File: src/rtl/mem_arbiter.sv
// Arbiter for the unified RAM port shared by instruction fetch and data access.
// Data wins by default; a streak limit keeps fetch from starving and a timeout aborts a hung RAM.
module mem_arbiter #(
   parameter int MAX_DSTREAK = 4,
   parameter int TIMEOUT     = 16
) (
   input  logic        CLK,
   input  logic        RST,
   input  logic        iREN,
   input  logic [31:0] iaddr,
   input  logic        dREN,
   input  logic        dWEN,
   input  logic [31:0] daddr,
   input  logic [31:0] dstore,
   output logic        iready,
   output logic [31:0] iload,
   output logic        dready,
   output logic [31:0] dload,
   output logic        merr,
   output logic        ramREN,
   output logic        ramWEN,
   output logic [31:0] ramaddr,
   output logic [31:0] ramstore,
   input  logic [31:0] ramload,
   input  logic        ramack
);
   // state | meaning
   // IDLE  | no transaction in flight
   // IBUSY | instruction read in progress
   // DBUSY | data read or write in progress
   typedef enum logic [1:0] {IDLE, IBUSY, DBUSY} state_t;

   localparam int SW = $clog2(MAX_DSTREAK + 1);
   localparam int TW = $clog2(TIMEOUT + 1);

   state_t          r_state;
   state_t          w_next;
   logic            r_wr;
   logic [31:0]     r_addr;
   logic [31:0]     r_store;
   logic [SW-1:0]   r_streak;
   logic [TW-1:0]   r_tmo;
   logic            w_ireq;
   logic            w_dreq;
   logic            w_grant_i;
   logic            w_grant_d;
   logic            w_timeout;

   // A requester still holding its request in its own completion cycle is not re-granted.
   assign w_ireq    = iREN & ~iready;
   assign w_dreq    = (dREN | dWEN) & ~dready;
   assign w_timeout = (r_state != IDLE) && !ramack && (r_tmo == TW'(TIMEOUT - 1));

   always_comb begin
      w_next    = r_state;
      w_grant_i = 1'b0;
      w_grant_d = 1'b0;
      ramREN    = 1'b0;
      ramWEN    = 1'b0;
      ramaddr   = '0;
      ramstore  = '0;
      case (r_state)
         IDLE: begin
            if (w_ireq && r_streak == SW'(MAX_DSTREAK)) begin
               w_grant_i = 1'b1;
               w_next    = IBUSY;
            end else if (w_dreq) begin
               w_grant_d = 1'b1;
               w_next    = DBUSY;
            end else if (w_ireq) begin
               w_grant_i = 1'b1;
               w_next    = IBUSY;
            end
         end
         IBUSY: begin
            ramREN  = 1'b1;
            ramaddr = r_addr;
            if (ramack || w_timeout) w_next = IDLE;
         end
         DBUSY: begin
            ramREN  = ~r_wr;
            ramWEN  = r_wr;
            ramaddr = r_addr;
            if (r_wr) ramstore = r_store;
            if (ramack || w_timeout) w_next = IDLE;
         end
         default: w_next = IDLE;
      endcase
   end

   always_ff @(posedge CLK) begin
      if (RST) begin
         r_state  <= IDLE;
         r_wr     <= 1'b0;
         r_addr   <= '0;
         r_store  <= '0;
         r_streak <= '0;
         r_tmo    <= '0;
         iready   <= 1'b0;
         dready   <= 1'b0;
         merr     <= 1'b0;
         iload    <= '0;
         dload    <= '0;
      end else begin
         r_state <= w_next;
         iready  <= 1'b0;
         dready  <= 1'b0;
         merr    <= 1'b0;
         if (w_grant_i) begin
            r_addr   <= iaddr;
            r_wr     <= 1'b0;
            r_tmo    <= '0;
            r_streak <= '0;
         end else if (w_grant_d) begin
            r_addr  <= daddr;
            r_wr    <= dWEN;
            r_store <= dstore;
            r_tmo   <= '0;
            if (!iREN)
               r_streak <= '0;
            else if (r_streak != SW'(MAX_DSTREAK))
               r_streak <= r_streak + 1'b1;
         end else if (r_state != IDLE) begin
            // A late ack in the timeout cycle still completes the transfer normally.
            if (ramack) begin
               if (r_state == IBUSY) begin
                  iready <= 1'b1;
                  iload  <= ramload;
               end else begin
                  dready <= 1'b1;
                  if (!r_wr) dload <= ramload;
               end
            end else if (w_timeout) begin
               merr <= 1'b1;
               if (r_state == IBUSY) begin
                  iready <= 1'b1;
                  iload  <= '0;
               end else begin
                  dready <= 1'b1;
                  dload  <= '0;
               end
            end else begin
               r_tmo <= r_tmo + 1'b1;
            end
         end
      end
   end
endmodule

File: config.mk
export PLATFORM = ihp-sg13g2
export DESIGN_NAME = mem_arbiter
export DESIGN_NICKNAME = d
export VERILOG_FILES = /design/src/rtl/mem_arbiter.sv
export SDC_FILE = /design/constraint.sdc
export NUM_CORES = 1
export LEC_CHECK = 0
export BUFFER_PORTS_ARGS = -buffer_cell sg13g2_buf_2
export CAP_MARGIN = 25
export CORE_UTILIZATION = 30
export CTS_CLUSTER_DIAMETER = 60
export DETAILED_ROUTE_END_ITERATION = 6
export PLACE_DENSITY = 0.63
export SYNTH_ARGS = -nofsm -noshare
export SYNTH_HDL_FRONTEND = slang
export SYNTH_SLANG_ARGS = --single-unit
File: constraint.sdc
create_clock -name CLK -period 1.2 [get_ports CLK]
set_input_delay 0.18 -clock CLK [delete_from_list [all_inputs] [get_ports CLK]]
set_output_delay 0.18 -clock CLK [all_outputs]
set_load 0.05 [all_outputs]
Yosys cells after proc, flatten, opt, wreduce, memory -nomap -nowiden

Cells that the tools add are included.

Add/subtract/negate cells: 2
$mul: 0
Div/mod/pow operators: 0
$lt $le $gt $ge: 0
Equality and inequality tests: 9
Shifts and indexed selects: 0
Multiplexer cells: 37
Bitwise gates (word level): 12
Reduce and logical (&&, ||, !) cells: 20

Operators with widths:

| operator                                              | number |
|---|---|
| two-way mux 32 bit                                    | 14 |
| two-way mux 1 bit                                     | 15 |
| inverter 1 bit                                        | 9 |
| two-way mux 2 bit                                     | 4 |
| two-way mux 3 bit                                     | 2 |
| AND reduction 2 bit                                   | 3 |
| AND reduction 6 bit                                   | 1 |
| nonzero test 2 bit                                    | 3 |
| adder 5 x 1 -> 5 bit, second input constant           | 1 |
| equality test 5 x 4 -> 1 bit, second input constant   | 1 |
| AND reduction 5 bit                                   | 1 |
| OR reduction 5 bit                                    | 1 |
| inequality test 2 x 1 -> 1 bit, second input constant | 2 |
| inequality test 4 bit, second input constant          | 1 |
| case mux 2 bit (2 select lines)                       | 1 |
| OR reduction 2 bit                                    | 2 |
| OR reduction 4 bit                                    | 1 |
| adder 3 x 1 -> 3 bit, second input constant           | 1 |
| equality test 3 bit, second input constant            | 1 |
| logical AND 1 bit                                     | 3 |
| inequality test 3 bit, second input constant          | 1 |
| AND reduction 3 bit                                   | 1 |
| OR reduction 3 bit                                    | 1 |
| AND 1 bit                                             | 2 |
| 8 further kinds                                       | 8 |

Register bits after elaboration: 142
Bits in latches: 0
RAM bits: 0
Bits in read-only memories: 0
Input port bits: 134
Word-level logic and storage cells: 91
Memories kept: 0

Depth between registers and ports, before layout

Gate-level depths: netlist of run 1.

Word-level depth: 8
Gate-level depth with buffers: 8
Mapped depth without buffers: 5

Least setup slack after synthesis of run 1

No wires, ideal clock.

Kind: register to output
From: register r_state[1]
To: output ramstore[21]
Data arrival time: 0.991 ns
Data required time: 1.020 ns
Path slack: 0.029 ns
Stages on the path, launching flop included: 7
Path buffers: 2
Cells stage by stage: dfrbpq_1 -> inv_1 -> nor2_1 -> and2_1 -> buf_2 -> buf_2 -> and2_1

Word-level cells in the longest chain between the ends: 2

RTL lines:

| item                   | line | RTL |
|---|---|---|
| from (decl)            | 36   | `state_t r_state;` |
| from (signal assigned) | 105  | `r_state <= w_next;` |
| equality test 2 bit    | 62   | `case (r_state)` |
| two-way mux 32 bit     | 62   |  |
| to (decl)              | 23   | `output logic [31:0] ramstore,` |

Every way passes these cells.

Worst setup path in the final report of run 1

From: register r_state[1]
To: output ramstore[0]

Same word-level chain as after synthesis.

==> results.txt, run 1 <==
The path with the worst hold slack has its endpoint at dload[11]. The flow ran to the end, but the final reports show violations. The startpoint of the most critical hold path is ramload[11].

The post-route setup TNS came out at -9.83 ns. The top fanout value on the critical path came out at 8. For this run, the leading register cell type out of synthesis is dfrbpq_1. The slack of the worst reg-to-reg path came out at 0.01 ns. The post-detailed-placement cell area is 16600 um^2.

The detailed-route wire length per cell is 25.9 um. The critical path is of the flop to primary output type. The final period utilization came out at 115%. The dominant combinational cell family by area after synthesis is simple AND/OR/NAND/NOR gates. The achievable clock frequency is 727 MHz. The standard cell core area is 42000 um^2.

The cell chosen for the clock root is buf_8. The arrival time reported for the critical path endpoint is 1.20 ns. The leakage component of the power is 1530 nW. Entering global routing, the biggest net connects 17 pins. The die area is 58400 um^2. After synthesis, the netlist uses 31 different library cells. The finished layout cell area is 20900 um^2. The worst setup path is captured at a primary output. The clock insertion delay at the later pin of the skew report is 0.37 ns. The aggregate global-route resource usage is 7.81%. The number of global-route vias before repair is 7313. The final setup violation count came out at 65. Among all stages on the critical path, the largest delay is contributed by dfrbpq_2.

Tap insertion was completed with 0 tapcells. The total routed wirelength came out at 34100 um. The row count is 54. The total number of clock tree sinks came out at 142.

The sequential-to-total area share from yosys stat is 54.3%. Pin placement for this block handled 267 I/O pins. For this run the aggregate overflow at the end of global routing stands at 0.

The post-synthesis xor/xnor area fraction came out at 0.113%. After synthesis the cells add up to 12800 um^2. The largest single stage delay on the critical path is 0.20 ns. The net switching power came out at 2.73 mW. The synthesis warning total came out at 1. The overall die height came out at 242 um. The top-area cell type share of the netlist area is 54.3%. The power density over cell area came out at 692 nW/um^2.

The clock slew at the register clock pins of the worst setup and hold paths came out at 0.03 ns. The endpoint identified for the worst register-to-register timing path is r_addr[9]. The type of the worst min-delay path is primary input to flop. The wire length of the first global-routing pass came out at 52100 um.

The endpoint required time on the critical path is 1.02 ns. The share of total power consumed by net switching is 18.9%. At the pin with the least slew margin, the transition time is 0.222 ns.

The worst hold path passes through 3 cells. Ranked by total cell area, the synthesized netlist is headed by dfrbpq_1 (54%), nand2_1 (7.5%), and2_1 (7.0%), a21o_1 (6.5%), a21oi_1 (5.0%). The largest vdd supply drop is 0.0514 V. The startpoint of the most critical setup path is r_state[1]. The share of synthesized area spent on multiplexers came out at 4.75%.

The cell-internal power came out at 11.7 mW. The half-perimeter wire length of the detailed placement result is 25500 um. TritonCTS built the clock tree. The post-layout worst setup margin is -0.176 ns. The last weighted congestion value of the routability-driven placer came out at 0.567. The post-synthesis cell type with the largest combined area is dfrbpq_1. The share of the synthesized area in compound gates (AO/OA/AOI/OAI) came out at 12.2%.

The depth of the worst register-to-register path came out at 8. The post-detailed-route count of antenna-violating nets is 0. The post-route DRC violation count is 0. The clock period minus worst slack is 1.38 ns. The final reports fail on fanout limit, setup timing. The worst setup path is launched from a flop. Together, buffers and inverters on the worst path number 4. Once the floorplan was initialized, standard cells occupied 30.5% of the core. The number of max-fanout violations in the final report came out at 1. After technology mapping, the gate count stands at 725.

In this run the deepest clock path goes through 3 buffers. For this run, the post-layout net count is 1441. The number of levels in the clock H-tree came out at 5. On the critical path the largest part of the delay comes from simple AND/OR/NAND/NOR gates.

The area growth from synthesis to layout is 62.9%. The launch point of the worst reg-to-reg path is r_state[0]. For this block, the initial DRC count from the detailed router was 223.

The reported max-cap violation count is 0. The detailed-route vias per instance came out at 5.05. The number of max-slew violations in the final report came out at 0. Setup repair after global routing could not meet its margin everywhere. The clock skew after layout is 0.00579 ns. Averaged over all synthesized cells, the footprint is 17.7 um^2. The total clock buffers created by CTS came out at 49. The cell that appears most often on the critical path is buf_8.

The initial antenna violation count came out at 0. The number of antenna diodes in the final layout is 0. The flip-flop and latch count after synthesis is 142. The relative max-transition margin is 91.2%. The number of optimization iterations in the first detailed-route pass is 5. In the final layout, the share of cells above drive strength 1 is 31.6%.

The combinational group share of total power came out at 12.6%. The final hold violation count came to 0. The critical path goes through inv_2 -> nor2_2 -> and2_2 -> buf_16 -> buf_8 -> and2_1 -> buf_8. The clock network is responsible for 39.8% of the overall power. The number of vias after detailed routing came out at 6656. After Yosys synthesis, and, or, nand and nor cells account for 21.9% of the synthesized area. The die outline width came out at 242 um. The port buffer count is 266. The relative contribution of sequential cells to total power is 47.6%.
-- power by group through the flow --
stage	registers, mW	logic (mW)	clock network, mW
detailed placement	6.92	1.43	0
CTS	6.87	1.74	5.84
global placement	6.91	1.42	0
global route	6.89	1.97	6.10
finish	6.87	1.83	5.74
floorplan	6.99	0.818	0
-- through the flow --
stage / util, % / instances / power, mW / hold WS [ns] / worst slack, ns
after floorplan: - / 866 / 7.81 / 0.277 / 0.0289
after global placement: 39.6 / 1181 / 8.33 / 0.284 / -0.0377
after detailed placement: 39.6 / 1181 / 8.35 / 0.287 / -0.0542
after CTS: 48.9 / 1317 / 14.5 / 0.0151 / -0.182
after global routing: 49.6 / 1319 / 15.0 / 0.0151 / -0.262
final: 49.6 / 1319 / 14.4 / 0.0322 / -0.176
-- routing by layer --
metal	vias to the layer above	GRT usage [%]	routed length, um
Metal1	3551	-	-
Metal2	3026	19.6	18800
Metal4	0	0.180	704
Metal5	-	0	0
Metal3	79	12.3	14700
-- how the worst max path moves through the flow --
stage,cells past startpoint,slack [ns],to
global placement,5,-0.04,ramstore[13]
CTS,7,-0.18,ramaddr[29]
detailed placement,8,-0.05,r_addr[13]
floorplan,6,0.03,ramstore[21]
global route,7,-0.26,ramstore[0]
finish,7,-0.18,ramstore[0]
-- state kept, by name (all words and copies together), names as in the netlist --
| signal | flops |
|---|---|
| r_addr | 32 |
| merr | 1 |
| iload | 32 |
| r_store | 32 |
| iready | 1 |
| r_tmo | 5 |
| dready | 1 |
| dload | 32 |
| r_state | 2 |
| r_wr | 1 |
| r_streak | 3 |
-- cells in the final DEF (no fill, tap or decap), drive strengths merged, types with 4 or more instances in the layout --
cell / n
buf: 437
tiehi: 142
dfrbpq: 142
nand2: 132
and2: 99
a21oi: 72
a21o: 66
dlygate4sd3: 62
nor2: 48
nand3: 33
mux2: 33
inv: 18
o21ai: 6
or2: 4
nand4: 4
and3: 4
nor2b: 4
-- logic make-up after synthesis --
family,Yosys count
multiplexers,33
AO/OA/AOI/OAI,145
other,1
buffers and inverters,64
XOR/XNOR,1
flip-flops,142
AND/OR/NAND/NOR,339
-- worst reg2reg max path, stage by stage (launching register included) --
cell and delay [ns]:
dfrbpq_2 0.19, buf_1 0.09, nor2_2 0.07, nand3b_1 0.11, a21oi_2 0.10, buf_8 0.13
buf_16 0.10, mux2_1 0.17, a21o_1 0.12
-- cell usage after synthesis, types with 2 or more instances --
cell,instances
and2_1,99
nand2_1,132
buf_8,11
and3_1,4
o21ai_1,6
or2_1,4
nand3_1,33
dfrbpq_1,142
a21o_1,66
nand2b_1,3
nand3b_1,2
buf_2,17
mux2_2,5
nor3_1,2
mux2_1,28
nor2_1,45
buf_16,3
inv_1,4
buf_1,20
buf_4,9
nor4_1,2
nor2b_1,4
nor2_2,3
nand4_1,4
a21oi_1,71
-- cell type report --
cell class                 instances  area [um^2]
inverter                           4         23.6
tie                              142         1030
fill                            2373        21200
sequential                       142         6960
multi-input combinational        518         5070
clock buffer                      49         1500
clock inverter                    14         76.2
timing repair buffer             450         6190
-- repair_timing --
item,CTS,global route
gates resized for setup,178,38
hold buffers,62,0
pin swaps,20,7
endpoints found under the setup margin,68,167
setup buffers,11,7
hold endpoints to repair,62,0
No activity file was read; power rests on OpenSTA's default activity.
==> inputs of run 2 (changes only) <==
--- a/config.mk
+++ b/config.mk
@@ -10,7 +10,8 @@
 export CORE_UTILIZATION = 30
 export CTS_CLUSTER_DIAMETER = 60
 export DETAILED_ROUTE_END_ITERATION = 6
-export PLACE_DENSITY = 0.63
+export PLACE_DENSITY_LB_ADDON = 0.25
+export SLEW_MARGIN = 10
 export SYNTH_ARGS = -nofsm -noshare
 export SYNTH_HDL_FRONTEND = slang
 export SYNTH_SLANG_ARGS = --single-unit
==> constraint.sdc (replaced) <==
create_clock -name CLK -period 1.2 [get_ports CLK]
set_input_delay 0.06 -clock CLK [delete_from_list [all_inputs] [get_ports CLK]]
set_output_delay 0.06 -clock CLK [all_outputs]
set_load 0.05 [all_outputs]
==> run 2 against run 1 <==
  * The flow still finishes with violations (fanout limit, setup timing)
  * Setup slack better by 0.092 ns
  * Die area unchanged
  * Maximum frequency up 7.1%
  * Clock power about the same
  * Sequential power about the same
  * Critical path depth unchanged
==> results.txt, run 2 (synthesis results as in run 1) <==
The run finished, with violations left. The final reports fail on fanout limit, setup timing. Walking the worst path, the cells encountered are inv_2 -> nor2_2 -> and2_2 -> buf_2 -> buf_8 -> buf_1 -> buf_16.

The number of vias after detailed routing came out at 6778. At the worst endpoint, the required time is 1.14 ns. No sink is reached through more buffers than the 3 on the longest clock path. The row count is 54.

Power spread over the standard cell area amounts to 669 nW/um^2. The total area of sequential cells is 6960 um^2. The clock slew at the register clock pins of the worst setup and hold paths is 0.03 ns. The slack of the worst reg-to-reg path came out at 0.01 ns.

Entering global routing, the biggest net connects 17 pins. The post-detailed-route count of antenna-violating nets came out at 0. The number of global-route vias before repair was 7366. The first TritonRoute pass finished after 4 iterations. The die outline width is 242 um. VDD sags by at most 0.0264 V.

The critical path in this run is classified as flop to primary output. The number of antenna repair diodes is 0. The family of cells with the greatest summed delay on the critical path is buffers and inverters. The post-layout worst setup margin came out at -0.0842 ns.

The achievable clock frequency is 779 MHz. In the final layout, the share of cells above drive strength 1 is 29.5%. The detailed-route wire length per cell came out at 25.4 um.

The total routed wirelength came out at 35200 um. The die area came out at 58400 um^2. In the layout the commonest cells are buf_2 (221), tiehi (142), dfrbpq_1 (140), nand2_1 (132), dlygate4sd3_1 (130). The net count reported at finish came out at 1509. The total clock buffers created by CTS came out at 49. The initial antenna violation count came out at 0. The aggregate global-route resource usage is 7.93%. The biggest cell delay along the critical path is 0.20 ns. The first global-routing pass estimated 53000 um of wire. The I/O pin count came out at 267. The effective utilization at floorplan is 30.5%. The final period utilization came out at 107%. The analysis attributes to cell leakage a power of 1480 nW. For the finished layout, the period the worst path requires is 1.28 ns. The detailed-route vias per instance came out at 4.89. The total number of clock tree sinks is 142. The slowest stage of the critical path is the dfrbpq_2 cell.

The type of the worst min-delay path is primary input to flop. The relative max-transition margin is 91.9%. The leading cell type in the layout, fill and taps excluded is buf_2. The number of levels in the clock H-tree is 5. The standard cell core area came out at 42000 um^2.

Setup repair after global routing could not meet its margin everywhere. The clock skew after layout is 0.00594 ns. TritonCTS built the clock tree. The last weighted congestion value of the routability-driven placer is 0.556.

On the final layout, the worst hold slack is 0.0344 ns. CTS placed an instance of buf_8 at the clock tree root. Across the run, the number of max-cap violations was 0. The top fanout value on the critical path is 8. Summed over all layers, the global routing overflow is 0. The final hold violation count was 0. The final setup violation count came out at 62. The tap cell count is 0. The endpoint class of the critical path is a primary output. The transition at the pin with the smallest max-transition slack came out at 0.204 ns. The half-perimeter wire length of the detailed placement result is 25200 um.

The count of filler cells inserted in the layout came out at 2356. The multi-input combinational cells in the finished layout cover a total of 5050 um^2. The number of max-slew violations in the final report came out at 0. The signed area change from the synthesized netlist to the final layout is 69.2%. The core occupancy in the finished layout came out at 51.5%. The count of routing violations after the opening detailed-route iteration came out at 309. In the routed design, unresolved DRC markers number 0. The number of max-fanout violations in the final report came to 1. The critical path launch point type is a flop. The overall die height is 242 um.

The arrival time reported for the critical path endpoint is 1.22 ns. The buffering stage count on the worst path with inverters included is 5. The clock insertion delay at the later pin of the skew report came out at 0.37 ns. In this run the tool buffered the top-level ports with 266 buffer cells.
run 2: final timing paths:
kind                            depth (start not counted)           to   startpoint
worst max register to register                          8   r_addr[18]   r_state[1]
worst min-delay path                                    5  r_streak[1]         iREN
worst min register to register                          2  r_store[18]  r_store[18]
worst max-delay path                                    7       ramWEN   r_state[1]
run 2: stage by stage:
| stage | power [mW] | setup slack [ns] | cells | area, um^2 | TNS [ns] |
|---|---|---|---|---|---|
| after floorplan | 7.81 | 0.0678 | 866 | 13800 | 0 |
| after global placement | 8.30 | 0.0129 | 1172 | 16500 | 0 |
| after detailed placement | 8.31 | -0.0794 | 1174 | 16500 | -1.02 |
| after CTS | 14.5 | -0.148 | 1373 | 21300 | -7.76 |
| after global routing | 15.0 | -0.177 | 1387 | 21700 | -10.46 |
| final | 14.5 | -0.0842 | 1387 | 21700 | -3.25 |
run 2: tightest hold or removal path, stage by stage:
cell,delay (ns)
buf_2,0.07
inv_1,0.07
nor2_2,0.06
nand3b_1,0.05
a21oi_1,0.06
run 2: final cells by class:
class	count	area share [%]
multi-input combinational	518	23.3
clock buffer	49	6.94
inverter	4	0.109
tie	142	4.76
sequential	142	32.1
timing repair buffer	518	32.4
clock inverter	14	0.352
run 2: layer usage:
metal / vias to the layer above / GRT usage [%] / wire, um
Metal5: - / 0 / 0
Metal4: 0 / 0.240 / 556
Metal3: 64 / 12.0 / 14600
Metal2: 3032 / 20.3 / 20100
Metal1: 3682 / - / -
run 2: timing repair:
item | CTS | global route
setup endpoints to repair | 88 | 138
endpoints found under the hold margin | 130 | 1
resized for setup | 152 | 38
pin swaps | 33 | 11
setup buffers | 8 | 14
hold buffers | 128 | 2
run 2: power by group:
part / total (mW) / switching [mW] / internal [mW]
clock: 5.73 / 1.74 / 3.98
sequential: 6.87 / 0.0913 / 6.78
combinational: 1.90 / 0.893 / 1.01
==> inputs of run 3 (changes only) <==
--- a/config.mk
+++ b/config.mk
@@ -5,10 +5,11 @@
 export SDC_FILE = /design/constraint.sdc
 export NUM_CORES = 1
 export LEC_CHECK = 0
+export ABC_AREA = 1
 export BUFFER_PORTS_ARGS = -buffer_cell sg13g2_buf_2
 export CAP_MARGIN = 25
 export CORE_UTILIZATION = 30
-export CTS_CLUSTER_DIAMETER = 60
+export CTS_CLUSTER_DIAMETER = 50
 export DETAILED_ROUTE_END_ITERATION = 6
 export PLACE_DENSITY_LB_ADDON = 0.25
 export SLEW_MARGIN = 10
==> run 3 against run 2 <==
  * The run still ends with fanout limit, setup timing unresolved
  * Clock skew rose by 0.0080 ns
  * Maximum frequency rose by 0.78%
  * Register-to-register slack got worse by 0.05 ns
  * Sequential power rose by 2%
  * First-iteration DRC count rose by 38%
  * Die area rose by 4.3%
  * Synthesized cell count rose by 20%
  * Critical endpoint is now ramstore[13]
  * Worst hold slack improved by 0.12 ns
  * Highest routed layer unchanged
  * Cell area rose by 8.4%
  * Wire length rose by 10%
  * Final cell count rose by 13%
==> results.txt, run 3 <==
Data on the critical path arrives at its endpoint at 1.21 ns. The clock slew at the register clock pins of the worst setup and hold paths is 0.03 ns. The half-perimeter wire length of the detailed placement result came out at 27000 um. For hold timing, the worst endpoint is r_streak[1]. The leftover overflow at the end of global routing came out at 0. The H-tree generated during clock tree synthesis spans 5 levels. The last weighted congestion value of the routability-driven placer came out at 0.587.

The standard cell core area is 43900 um^2. The clock skew after layout came out at 0.0140 ns. Yosys instantiated no cell more often than nand2_1. Setup repair after global routing could not meet its margin everywhere. The sequential-to-total area share from yosys stat came out at 51.7%. The die outline width came out at 247 um. The library cell used most frequently in the layout, excluding fill and tap cells, is buf_2. The final reports fail on fanout limit, setup timing. The synthesized area divided by synthesized cell count came out at 15.4 um^2.

The first global-routing pass estimated 57900 um of wire. The clock drives 142 sinks. In this run the most critical hold path is launched from dREN.

The power density over cell area came out at 651 nW/um^2. By area the synthesized netlist is led by dfrbpq_1 (52%), nand2_1 (8.0%), a21oi_1 (5.0%), nor2_1 (4.9%), nor2_2 (4.9%). The clock insertion delay at the later pin of the skew report came out at 0.37 ns.

The total clock buffers created by CTS is 49. The library cells used most frequently in the layout, excluding fill and tap cells, are buf_2 (230), tiehi (142), dfrbpq_1 (141), nand2_1 (139), dlygate4sd3_1 (132). The area of the mapped netlist came out at 13500 um^2. The slack of the worst reg-to-reg path is -0.04 ns. The number of cells produced by synthesis is 871. The unique cell type count in the Yosys netlist is 25. The total routed wirelength is 38800 um. The Metal3 routed wirelength is 17300 um.

In the final routing, the length of wire on Metal2 measures 20600 um. The reported max-cap violation count is 0. The setup path with the least slack is of type flop to primary output.

The final period utilization came out at 106%. The final setup violation count is 71. At the pin with the least slew margin, the transition time is 0.192 ns. The pre-CTS worst setup slack is -0.0163 ns.

The flip-flop and latch count after synthesis came out at 142. The worst setup path is captured at a primary output. The number of antenna diodes in the final layout is 0.

The number of max-slew violations in the final report was 0. dfrbpq_1 takes more of the synthesized area than any other cell. The fraction of layout cells with a size suffix above 1 came out at 38.1%. The worst hold path belongs to the class primary input to flop. The critical path launch point type is a flop.

The synthesis warning total is 1. The worst-case IR drop observed on VDD is 0.0269 V. The number of cells on the worst hold path is 7.

The die area is 60900 um^2. The number of global-route vias before repair came out at 8165. The total instance count after detailed placement is 1338. The achievable clock frequency is 785 MHz. The most used flip-flop cell after synthesis is dfrbpq_1. The detailed-route vias per instance is 4.92. The clock period minus worst slack is 1.27 ns. The post-detailed-route count of antenna-violating nets came out at 0. The number of max-fanout violations in the final report is 1. The cell sitting at the root of the clock tree is a buf_8. The signed area change from the synthesized netlist to the final layout came out at 74.5%. The pin count of the biggest net entering global routing is 17. TritonCTS built the clock tree. The final hold violation count came out at 0. The non-filler instance count after layout came out at 1565.

The aggregate global-route resource usage came out at 8.31%. After routing, the total negative slack on setup checks comes to -3.04 ns. The count of buffers added on input and output ports is 266.

The run finished, with violations left. The initial antenna violation count was 0. After detailed routing, no signal wire sits above Metal4. The clock passes through at most 3 buffers. The commonest cells after synthesis are nand2_1 (148), dfrbpq_1 (142), nor2_1 (90).

The count of routing violations after the opening detailed-route iteration is 426. After detailed routing, the Metal4 layer carries 947 um of wire. Total power for the finished layout comes to 15.3 mW. The I/O pin count came out at 267. Along the worst path, the maximum fanout reaches 8. The worst register-to-register path begins at r_state[1].

The top-area cell type share of the netlist area came out at 51.7%. The count of filler cells inserted in the layout is 2412. The worst register-to-register path ends at r_addr[15]. After detailed routing, the average wire length per cell comes to 24.8 um. The effective utilization at floorplan came out at 30.6%. The floorplan has 55 rows. The number of vias after detailed routing came out at 7705. The tap cell count came out at 0. The number of optimization iterations in the first detailed-route pass came out at 5.

The post-route DRC violation count is 0. The overall die height is 247 um. Headroom to the max-slew limit came out at 92.3%.

The endpoint required time on the critical path came out at 1.14 ns. Once routing completed, OpenROAD measured the worst setup slack at -0.0742 ns. The net count reported at finish is 1687.

The leakage component of the power came out at 1510 nW. The depth of the worst register-to-register path came out at 12.
==> run 3: changes by cell type in the layout (fill, tap and decap cells not counted), sizes merged, moves of 33 or more <==
cell	change
nor2	+102
and2	-98
a21o	-65
nand2b	+61
nand2	+48
inv	+43
mux2	-33
nand3b	+33
==> run 3: layer usage <==
| layer | up-vias | track usage [%] |
|---|---|---|
| Metal2 | 3487 | 20.3 |
| Metal3 | 114 | 13.4 |
| Metal5 | - | 0 |
| Metal1 | 4104 | - |
| Metal4 | 0 | 0.186 |
==> run 3: repair_timing <==
action,CTS,global route
gates cloned,0,0
setup endpoints to repair,85,182
resized for setup,220,113
pin swaps,5,34
hold buffers,132,0
setup buffers,6,28
hold endpoints to repair,135,0
==> run 3: how the worst max path moves through the flow <==
stage | startpoint | to | slack, ns | cells past startpoint
after detailed placement | r_tmo[1] | dload[10] | -0.02 | 8
final | r_state[1] | ramstore[13] | -0.07 | 8
after global placement | r_state[0] | r_addr[24] | -0.001 | 10
after CTS | r_state[1] | ramstore[9] | -0.1 | 8
after floorplan | dready | r_addr[0] | 0.12 | 7
after global routing | r_state[1] | ramaddr[15] | -0.17 | 8
==> run 3: final cells by class <==
class	instances	area, um^2	area share, %
Clock inverter	14	76.2	0.325
Multi-Input combinational cell	621	5860	24.9
Clock buffer	49	1500	6.41
Tie cell	142	1030	4.39
Timing Repair Buffer	550	7750	33.0
Sequential cell	142	6960	29.6
Inverter	47	298	1.27
==> run 3: critical path, stage by stage (launching register included) <==
cell      delay, ns
dfrbpq_2       0.19
buf_8          0.08
inv_8          0.02
nor2_2         0.09
nand2_2        0.08
buf_8          0.11
buf_16         0.09
nor2_2         0.08
buf_8          0.11
==> run 3: cell families after synthesis <==
group | count (synthesis) | synth area share, %
simple gates | 511 | 33.5
flops | 142 | 51.7
compound gates | 110 | 7.45
buf+inv | 107 | 7.28
other cells | 1 | 0.0540
==> run 3: report_power, final <==
part           total, mW  internal [mW]  switching [mW]
registers           6.98           6.87           0.111
clock network       5.76           3.98            1.77
logic               2.53           1.30            1.23
==> run 3: per-stage QoR <==
stage / hold slack, ns / instance area, um^2 / utilization, %
floorplan: 0.198 / 14500 / -
global placement: 0.267 / 17400 / 39.6
detailed placement: 0.269 / 17400 / 39.6
CTS: 0.121 / 22500 / 51.3
global route: 0.178 / 23500 / 53.5
finish: 0.156 / 23500 / 53.5
